===== config.mk =====
export PLATFORM = asap7
export DESIGN_NAME = stripes_psum_accumulator
export DESIGN_NICKNAME = d
export VERILOG_FILES = /design/src/rtl/stripes_psum_accumulator.sv
export SDC_FILE = /design/constraint.sdc
export NUM_CORES = 1
export LEC_CHECK = 0
export ABC_CLOCK_PERIOD_IN_PS = 635
export BUFFER_PORTS_ARGS = -buffer_cell BUFx3_ASAP7_75t_R
export CAP_MARGIN = 20
export CORE_MARGIN = 1.2
export CORE_UTILIZATION = 50
export CORNER = BC
export CTS_CLUSTER_SIZE = 10
export DETAILED_ROUTE_END_ITERATION = 6
export GPL_TIMING_DRIVEN = 0
export PLACE_DENSITY = 0.72
export SLEW_MARGIN = 20
export SYNTH_ARGS = -nofsm -noshare
export SYNTH_HDL_FRONTEND = slang
export SYNTH_SLANG_ARGS = --single-unit

===== constraint.sdc =====
# times in ps, capacitances in fF
create_clock -name clk_gate -period 635 [get_ports clk_gate]
set_input_delay 31.75 -clock clk_gate [delete_from_list [all_inputs] [get_ports clk_gate]]
set_output_delay 31.75 -clock clk_gate [all_outputs]
set_load 1 [all_outputs]

===== src/rtl/stripes_psum_accumulator.sv =====
// Partial-sum accumulator behind the Stripes bit-serial multiplier: sums `len` signed products
// and holds the total on a valid/ready port. Define ACC_SAT_EN for saturating adds.
module stripes_psum_accumulator #(
  parameter int MAX_PRECISION = 16,
  parameter int ACC_WIDTH     = 48,
  parameter int LEN_WIDTH     = 8
) (
  input  logic                         clk_gate,
  input  logic                         rst_n,
  input  logic                         start_i,
  input  logic [LEN_WIDTH-1:0]         len_i,
  input  logic                         prod_valid_i,
  input  logic [2*MAX_PRECISION-1:0]   prod_data_i,
  output logic                         out_valid_o,
  input  logic                         out_ready_i,
  output logic [ACC_WIDTH-1:0]         out_data_o,
  output logic                         busy_o,
  output logic                         drop_err_o,
  output logic                         sat_flag_o
);
  localparam int PROD_WIDTH = 2 * MAX_PRECISION;

  localparam logic [1:0] IDLE  = 2'd0;
  localparam logic [1:0] ACCUM = 2'd1;
  localparam logic [1:0] HOLD  = 2'd2;

  logic [1:0]           state_q, state_d;
  logic [ACC_WIDTH-1:0] acc_q, acc_d;
  logic [ACC_WIDTH-1:0] out_data_q, out_data_d;
  logic [LEN_WIDTH-1:0] cnt_q, cnt_d;
  logic                 drop_err_q, drop_err_d;
  logic                 out_valid_q, busy_q;
  logic [ACC_WIDTH-1:0] prod_ext, sum;
  logic                 start_ok, add_en;

  assign prod_ext = {{(ACC_WIDTH-PROD_WIDTH){prod_data_i[PROD_WIDTH-1]}}, prod_data_i};

`ifdef ACC_SAT_EN
  // One guard bit above the accumulator exposes signed overflow of each add.
  logic [ACC_WIDTH:0] wide_sum;
  logic               clamp;
  logic               sat_q, sat_d;

  assign wide_sum = {acc_q[ACC_WIDTH-1], acc_q} + {prod_ext[ACC_WIDTH-1], prod_ext};
  assign clamp    = wide_sum[ACC_WIDTH] != wide_sum[ACC_WIDTH-1];

  always_comb begin
    sum = wide_sum[ACC_WIDTH-1:0];
    if (clamp) sum = wide_sum[ACC_WIDTH] ? {1'b1, {(ACC_WIDTH-1){1'b0}}}
                                         : {1'b0, {(ACC_WIDTH-1){1'b1}}};
  end

  always_comb begin
    sat_d = sat_q;
    if (start_ok) sat_d = 1'b0;
    if (add_en && clamp) sat_d = 1'b1;
  end

  always_ff @(posedge clk_gate or negedge rst_n) begin
    if (!rst_n) sat_q <= 1'b0;
    else        sat_q <= sat_d;
  end

  assign sat_flag_o = sat_q;
`else
  assign sum        = acc_q + prod_ext;
  assign sat_flag_o = 1'b0;
`endif

  // A start is taken in IDLE, or in HOLD together with the output handshake.
  assign start_ok = start_i && ((state_q == IDLE) || ((state_q == HOLD) && out_ready_i));
  assign add_en   = (state_q == ACCUM) && prod_valid_i;

  always_comb begin
    // NOTE: every variable driven here gets a default first, so no path can infer a latch.
    state_d    = state_q;
    acc_d      = acc_q;
    cnt_d      = cnt_q;
    out_data_d = out_data_q;
    drop_err_d = drop_err_q;
    case (state_q)
      ACCUM: begin
        if (prod_valid_i) begin
          acc_d = sum;
          cnt_d = cnt_q - LEN_WIDTH'(1);
          if (cnt_q == LEN_WIDTH'(1)) begin
            out_data_d = sum;
            state_d    = HOLD;
          end
        end
      end
      HOLD:    if (out_ready_i) state_d = IDLE;
      default: state_d = IDLE;
    endcase
    if (start_ok) begin
      acc_d      = '0;
      cnt_d      = len_i;
      drop_err_d = 1'b0;
      if (len_i == '0) begin
        state_d    = HOLD;
        out_data_d = '0;
      end else begin
        state_d = ACCUM;
      end
    end
    // Set after the start-clear so a product coinciding with start is still flagged.
    if (prod_valid_i && (state_q != ACCUM)) drop_err_d = 1'b1;
  end

  // NOTE: sequential state uses non-blocking assignments so all flops update on the same edge.
  always_ff @(posedge clk_gate or negedge rst_n) begin
    if (!rst_n) begin
      state_q     <= IDLE;
      acc_q       <= '0;
      cnt_q       <= '0;
      out_data_q  <= '0;
      drop_err_q  <= 1'b0;
      out_valid_q <= 1'b0;
      busy_q      <= 1'b0;
    end else begin
      state_q     <= state_d;
      acc_q       <= acc_d;
      cnt_q       <= cnt_d;
      out_data_q  <= out_data_d;
      drop_err_q  <= drop_err_d;
      out_valid_q <= (state_d == HOLD);
      busy_q      <= (state_d != IDLE);
    end
  end

  assign out_valid_o = out_valid_q;
  assign out_data_o  = out_data_q;
  assign busy_o      = busy_q;
  assign drop_err_o  = drop_err_q;
endmodule


==> results of run 1 <==
-- stage by stage --
| step | area [um2] | std cells | util |
|---|---|---|---|
| detailed placement | 155 | 1377 | 0.568 |
| CTS | 159 | 1410 | 0.582 |
| finish | 159 | 1412 | 0.583 |
| global route | 159 | 1412 | 0.583 |
| global placement | 155 | 1375 | 0.566 |
| floorplan | 143 | 1160 | - |
-- placed cells by master, fill, tap and decap left out, drive strengths merged, types with 7 or more instances in the layout --
master and n:
AND2 75, OA211 28, AND4 30, AO21 60, OR4 12, AOI211 9
TIEHI 108, XNOR2 74, INV 140, NOR3 13, OR2 25, AO221 9
NOR2 30, AOI21 12, XOR2 21, MAJ 7, DFFASRHQN 108, OR3 58
OAI21 46, AO22 22, NAND3 9, NAND2 45, AO32 22, AND3 57
OA21 37, BUF 172, OAI22 29
-- kinds of logic after synthesis --
logic type / count (synthesis)
xor+xnor: 95
simple gates: 360
other cells: 2
buf+inv: 186
fa+ha+maj: 8
flops: 108
compound gates: 294
-- flip-flops by register name, summed over array words and instances, names as in the netlist --
signal	flops
state_q	1
drop_err_o	1
out_valid_o	1
out_data_o	48
busy_o	1
acc_q	48
cnt_q	8
-- path summary, 6_finish.rpt --
kind                                       end
worst min-delay path                  cnt_q[2]
max in group asynchronous             acc_q[8]
worst max register to register  out_data_o[34]
worst min register to register      drop_err_o
worst max-delay path            out_data_o[34]
min in group asynchronous            acc_q[44]
-- what timing repair did --
item                      4_1_cts  5_1_grt
hold buffers                   17        2
hold endpoints to repair       43        2
resized for setup               0        0
-- cell usage after synthesis (2+ instances only) --
| library cell | number | share of area |
|---|---|---|
| AND3x1 | 55 | 0.035 |
| AO21x1 | 59 | 0.037 |
| XNOR2x2 | 65 | 0.075 |
| DFFASRHQNx1 | 108 | 0.30 |
| AO32x1 | 22 | 0.019 |
| INVx1 | 136 | 0.043 |
| OR4x1 | 11 | 0.0081 |
| NAND2x1 | 44 | 0.028 |
| AO22x1 | 21 | 0.020 |
| OA31x2 | 2 | 0.0032 |
| XNOR2x1 | 9 | 0.011 |
| AND2x4 | 2 | 0.0021 |
| NAND3x1 | 9 | 0.010 |
| AND4x2 | 3 | 0.0025 |
| AND5x2 | 2 | 0.0042 |
| OA211x2 | 28 | 0.024 |
| BUFx2 | 32 | 0.017 |
| OAI22x1 | 29 | 0.031 |
| XOR2x2 | 21 | 0.024 |
| AND2x2 | 73 | 0.046 |
| AND4x1 | 27 | 0.020 |
| AOI22x1 | 4 | 0.0042 |
| NOR2x1 | 30 | 0.019 |
| AO31x2 | 3 | 0.0051 |
| OAI21x1 | 46 | 0.039 |
| AOI21x1 | 12 | 0.010 |
| AO211x2 | 3 | 0.0051 |
| AO221x1 | 8 | 0.0084 |
| OR3x1 | 58 | 0.037 |
| OA22x2 | 5 | 0.0053 |
| BUFx12f | 2 | 0.0038 |
| MAJx2 | 7 | 0.0066 |
| OA21x2 | 37 | 0.027 |
| BUFx3 | 6 | 0.0038 |
| OR2x2 | 24 | 0.015 |
| BUFx8 | 2 | 0.0025 |
| NOR3x1 | 13 | 0.015 |
| AOI211x1 | 9 | 0.011 |
| OR5x1 | 3 | 0.0025 |
| BUFx4f | 2 | 0.0017 |
| AND3x2 | 2 | 0.0015 |
| BUFx6f | 5 | 0.0053 |
-- cell type report --
type	instances	area (um2)
clock buffers	9	0.919
inverters	137	6.01
tie cells	109	4.77
repair buffers	114	10.2
clock inverters	7	1.65
multi-input cells	757	86.4
well taps	122	3.56
plain buffers	49	4.69
fillers	1529	114
flip-flops and latches	108	40.9
-- metal layers --
layer,global-route usage,vias to the layer above,share of wire
M1,-,4029,-
M2,0.258,6059,0.38
M3,0.239,676,0.50
M4,0.0212,85,0.094
M5,0.0233,0,0.025
M6,0,0,0
M7,0,-,0
-- tightest hold or removal path: stages --
cell,delay [ps]
BUFx2,11
BUFx3,12
AO221x1,17
-- power by group --
group | total, W | internal [W] | switching [W]
sequential | 0.000532 | 0.000427 | 0.000104
combinational | 0.00144 | 0.000715 | 0.000721
clock | 0.000155 | 0.0000472 | 0.000108
total | 0.00212 | 0.00119 | 0.000933
==> flow_summary_export.csv, run 1 <==
group,metric,value,unit
outcome,status,"completed",
placement,pre_cts_ws,311,ps
finish,antennaDiodeCount,0,
critical_path,critPathBufInv,2,
synth,synth-simple-area-share,0.250,
placement,hpwl,2630,um
drt,wl_m4,317,um
drt,vias,10800,
critical_path,critPathLaunchType,"flip-flop",
synth,synth-xor-area-share,0.111,
finish,drive_above_1_share,0.360,
sta,hold_viol_final,0,
power_and_ir_drop,total_power,0.00212,W
critical_path,crit_required,675,ps
synth,synth-compound-area-share,0.256,
clock_tree,cts_buffer_depth,2,
finish,synthToLayoutAreaGrowth,15.2,%
sta,max_slew_margin,0.706,
clock_tree,clk_latency,56,ps
clock_tree,cts_tree,"built",
critical_path,worstPathArrival,375,ps
synth,synthFlopType,"DFFASRHQNx1",
critical_path,slowest_delay,54,ps
critical_path,worstSetupPathType,"reg2reg",
drt,remaining_drc_errors,0,
critical_path,crit_chain,"INVx1 > AND2x2 > FAx1 > INVx1 > MAJx2 > MAJx2 > AO22x2 > AO21x1 > AOI211x1 > OA21x2 > XNOR2x1 > AO32x1",
sta,layout_setup_ws,300,ps
synth,syn_area,138,um2
clock_tree,clk_pin_slew_worst_paths,31,ps
sta,tns,0,ps
critical_path,worst_r2r_startpoint,"acc_q[0]",
hold_path,hold_path_class,"in2reg",
drt,m3_length,1700,um
drt,antenna_left,0,
power_and_ir_drop,p_leak,92.7,nW
drt,wl_per_cell,2.38,um
placement,place_congestion,0.616,
sta,rsz0062_at_grt,"no",
clock_tree,root_buffer,"BUFx4",
critical_path,crit_family,"compound AO/OA/AOI/OAI gates",
critical_path,ff2ff_path_depth,12,
global_routing,grt_max_degree,43,
clock_tree,cts.sinks,108,
synth,yosys.area_share.adder,0.00812,
die,die_h,19.0,um
flow_run,drv_cap,0,
synth,ys_warn_count,1,
critical_path,critPathLaunch,"acc_q[0]",
synth,synth_comb_area_leader,"compound AO/OA/AOI/OAI gates",
synth,ys_seq_area_frac,0.296,
sta,worst_slew_pin_slew,94.2,ps
critical_path,endpoint_kind,"flip-flop",
global_routing,grt_overflow,0,
sta,slew_violations,0,
critical_path,crit_cells,12,
hold_path,hold_depth,3,
synth,async_reset_ff_frac,1.00,
sta,skew,6.99,ps
drt,wirelength_m2,1270,um
clock_tree,cts-htree-levels,3,
die,die-area,362,um2
die,initial_core_util,0.506,
global_routing,grt_pass1_vias,9860,
clock_tree,post-cts-setup-buffer-count,0,
synth,synth_cell_types,56,
critical_path,r2r_slack,300,ps
sta,min_period,335,ps
placement,portBuffers,93,
drt,first_iter_violations,270,
drt,avgViaCountPerCell,7.68,
sta,holdWs,0.952,ps
global_routing,grt_usage,0.112,
synth,synthCells,1053,
hold_path,worstHoldStart,"len_i[2]",
synth,ys_ff_latch,108,
power_and_ir_drop,irDropWorstVdd,5.01,mV
die,rows,61,
finish,final_nets,1331,
die,die_w,19.0,um
critical_path,cpMaxStageDelayCell,"DFFASRHQNx1",
sta,finalCritPeriodShare,0.527,
sta,setup_viol,0,
synth,synth.avg_cell_area,0.131,um2
drt,drt-total-wl,3370,um
die,core_area,273,um2
power_and_ir_drop,power.density,13300,nW/um2
sta,fmax,2990,MHz
clock_tree,cts_buffers,9,
drt,first_pass_iters,4,
die,ios,97,
global_routing,grt_pass1_wl,5180,um
critical_path,path_max_fanout,6,
No activity file was read; power rests on OpenSTA's default activity.
==> run 2, diff against run 1 <==
Settings changed: ABC_CLOCK_PERIOD_IN_PS 635 to 285, PLACE_DENSITY 0.72 to 0.74.
Clock period 635 ps to 285 ps, I/O delays scaled along.
==> flow_summary_export.csv, run 2 (synthesis gave the netlist of run 1 again) <==
group,metric,value,unit
outcome,status,"complete, but fails checks",
outcome,failed_checks,"negative setup slack",
critical_path,cpMaxStageDelayCell,"DFFASRHQNx1",
sta,min_period,292,ps
die,core_area,273,um2
critical_path,ff2ff_path_depth,12,
sta,setup_viol,14,
critical_path,crit_required,326,ps
finish,stdcell_count,1454,
hold_path,hold_path_class,"in2reg",
drt,antenna_left,0,
critical_path,crit_family,"simple AND/OR/NAND/NOR gates",
drt,m3_length,1730,um
power_and_ir_drop,swShare,0.432,
critical_path,critPathBufInv,2,
finish,multi_input_area,86.6,um2
sta,max_slew_margin,0.608,
critical_path,crit_chain,"INVx1 > AND2x2 > FAx1 > INVx1 > MAJx2 > MAJx2 > AO21x2 > AO32x2 > AND3x4 > OR5x1 > NAND2x1 > AO221x2",
drt,first_pass_iters,4,
power_and_ir_drop,irDropWorstVdd,11.8,mV
critical_path,path_max_fanout,4,
clock_tree,cts.sinks,108,
clock_tree,cts_buffers,9,
critical_path,slowest_delay,47,ps
critical_path,critPathLaunchType,"flip-flop",
placement,portBuffers,93,
placement,place_congestion,0.638,
finish,final_cell_mix,"INVx1 (135), BUFx3 (115), DFFASRHQNx1 (108), TIEHIx1 (108), BUFx2 (75)",
power_and_ir_drop,p_leak,95.5,nW
die,ios,97,
die,die_w,19.0,um
finish,drive_above_1_share,0.386,
clock_tree,clk_latency,55,ps
finish,final_nets,1373,
drt,drt-total-wl,3430,um
die,rows,61,
power_and_ir_drop,p_clk_frac,0.071,
sta,worst_slew_pin_slew,126,ps
finish,antennaDiodeCount,0,
clock_tree,cts-htree-levels,3,
power_and_ir_drop,pwr-share-comb,0.685,
sta,fmax,3430,MHz
die,die-area,362,um2
drt,first_iter_violations,291,
sta,rsz0062_at_grt,"yes",
power_and_ir_drop,net-switching-power,0.00210,W
power_and_ir_drop,total_power,0.00485,W
finish,layout_commonest_cell,"INVx1",
placement,dp.cells,1377,
flow_run,drv_cap,0,
drt,avgViaCountPerCell,7.69,
critical_path,endpoint_kind,"flip-flop",
drt,wirelength_m2,1280,um
finish,synthToLayoutAreaGrowth,17.5,%
critical_path,worstPathArrival,333,ps
power_and_ir_drop,power.density,29900,nW/um2
drt,wl_m4,329,um
finish,fillCellCount,1464,
drt,vias,11200,
clock_tree,clk_pin_slew_worst_paths,27,ps
sta,hold_viol_final,0,
global_routing,grt_pass1_wl,5270,um
critical_path,worstSetupPathType,"reg2reg",
hold_path,hold_depth,4,
die,initial_core_util,0.506,
critical_path,crit_cells,12,
finish,fin_util,0.595,
power_and_ir_drop,p_seq_frac,0.244,
sta,tns,-42.6,ps
finish,ff_latch_area,40.9,um2
global_routing,grt_pass1_vias,10100,
clock_tree,cts_buffer_depth,2,
drt,wl_per_cell,2.36,um
placement,pre_cts_ws,-38.8,ps
power_and_ir_drop,p_int,0.00275,W
sta,finalCritPeriodShare,1.02,
global_routing,grt_overflow,0,
drt,remaining_drc_errors,0,
die,die_h,19.0,um
clock_tree,root_buffer,"BUFx4",
sta,layout_setup_ws,-6.81,ps
clock_tree,cts_tree,"built",
sta,slew_violations,0,
global_routing,grt_max_degree,40,
placement,hpwl,2610,um
global_routing,grt_usage,0.113,
sta,skew,5.82,ps
run 2: stage by stage:
step / cell area [um2] / hold WS, ps
3_5_place_dp: 155 / 26.2
2_1_floorplan: 143 / -2.65
6_report: 162 / 1.64
5_1_grt: 162 / 0.140
3_3_place_gp: 155 / 29.0
4_1_cts: 162 / 0.532
run 2: layout make-up:
type | count | share of cell area
multi-input combinational | 757 | 0.534
sequential | 108 | 0.252
timing repair buffer | 156 | 0.0838
inverter | 137 | 0.0371
tie | 109 | 0.0294
buffer | 49 | 0.0289
tap | 122 | 0.0219
clock buffer | 10 | 0.00709
clock inverter | 6 | 0.00611
run 2: worst reg2reg max path: stages, from the launching register on:
cell	delay [ps]
DFFASRHQNx1	47
INVx1	10
AND2x2	17
FAx1	19
INVx1	9
MAJx2	21
MAJx2	24
AO21x2	22
AO32x2	33
AND3x4	23
OR5x1	30
NAND2x1	8
AO221x2	16
run 2: layer usage:
metal  track usage  part of all wire
M7               0                 0
M6               0                 0
M5          0.0245             0.026
M4          0.0214             0.096
M3           0.239              0.50
M2           0.265              0.37
run 2: path summary, 6_finish.rpt:
check                                     start             end  slack, ps
max in group asynchronous                 rst_n  out_data_o[35]        228
worst min register to register   out_data_o[19]  out_data_o[19]         39
worst min-delay path            prod_data_i[17]       acc_q[17]          2
worst max register to register         acc_q[0]  out_data_o[44]         -7
min in group asynchronous                 rst_n  out_data_o[29]          2
worst max-delay path                   acc_q[0]  out_data_o[44]         -7
run 2: power groups by stage:
stage          Combinational [W]  Sequential, W  Clock (W)
2_1_floorplan            0.00266        0.00117          0
3_3_place_gp             0.00315        0.00120          0
3_5_place_dp             0.00317        0.00120          0
4_1_cts                  0.00328        0.00118   0.000346
5_1_grt                  0.00345        0.00120   0.000365
6_report                 0.00332        0.00118   0.000345
run 2: repair_timing:
item,CTS,global route
endpoints found under the hold margin,63,1
hold buffers,42,1
resized for setup,6,2
setup buffers,12,6
endpoints found under the setup margin,27,28
pin swaps,22,17
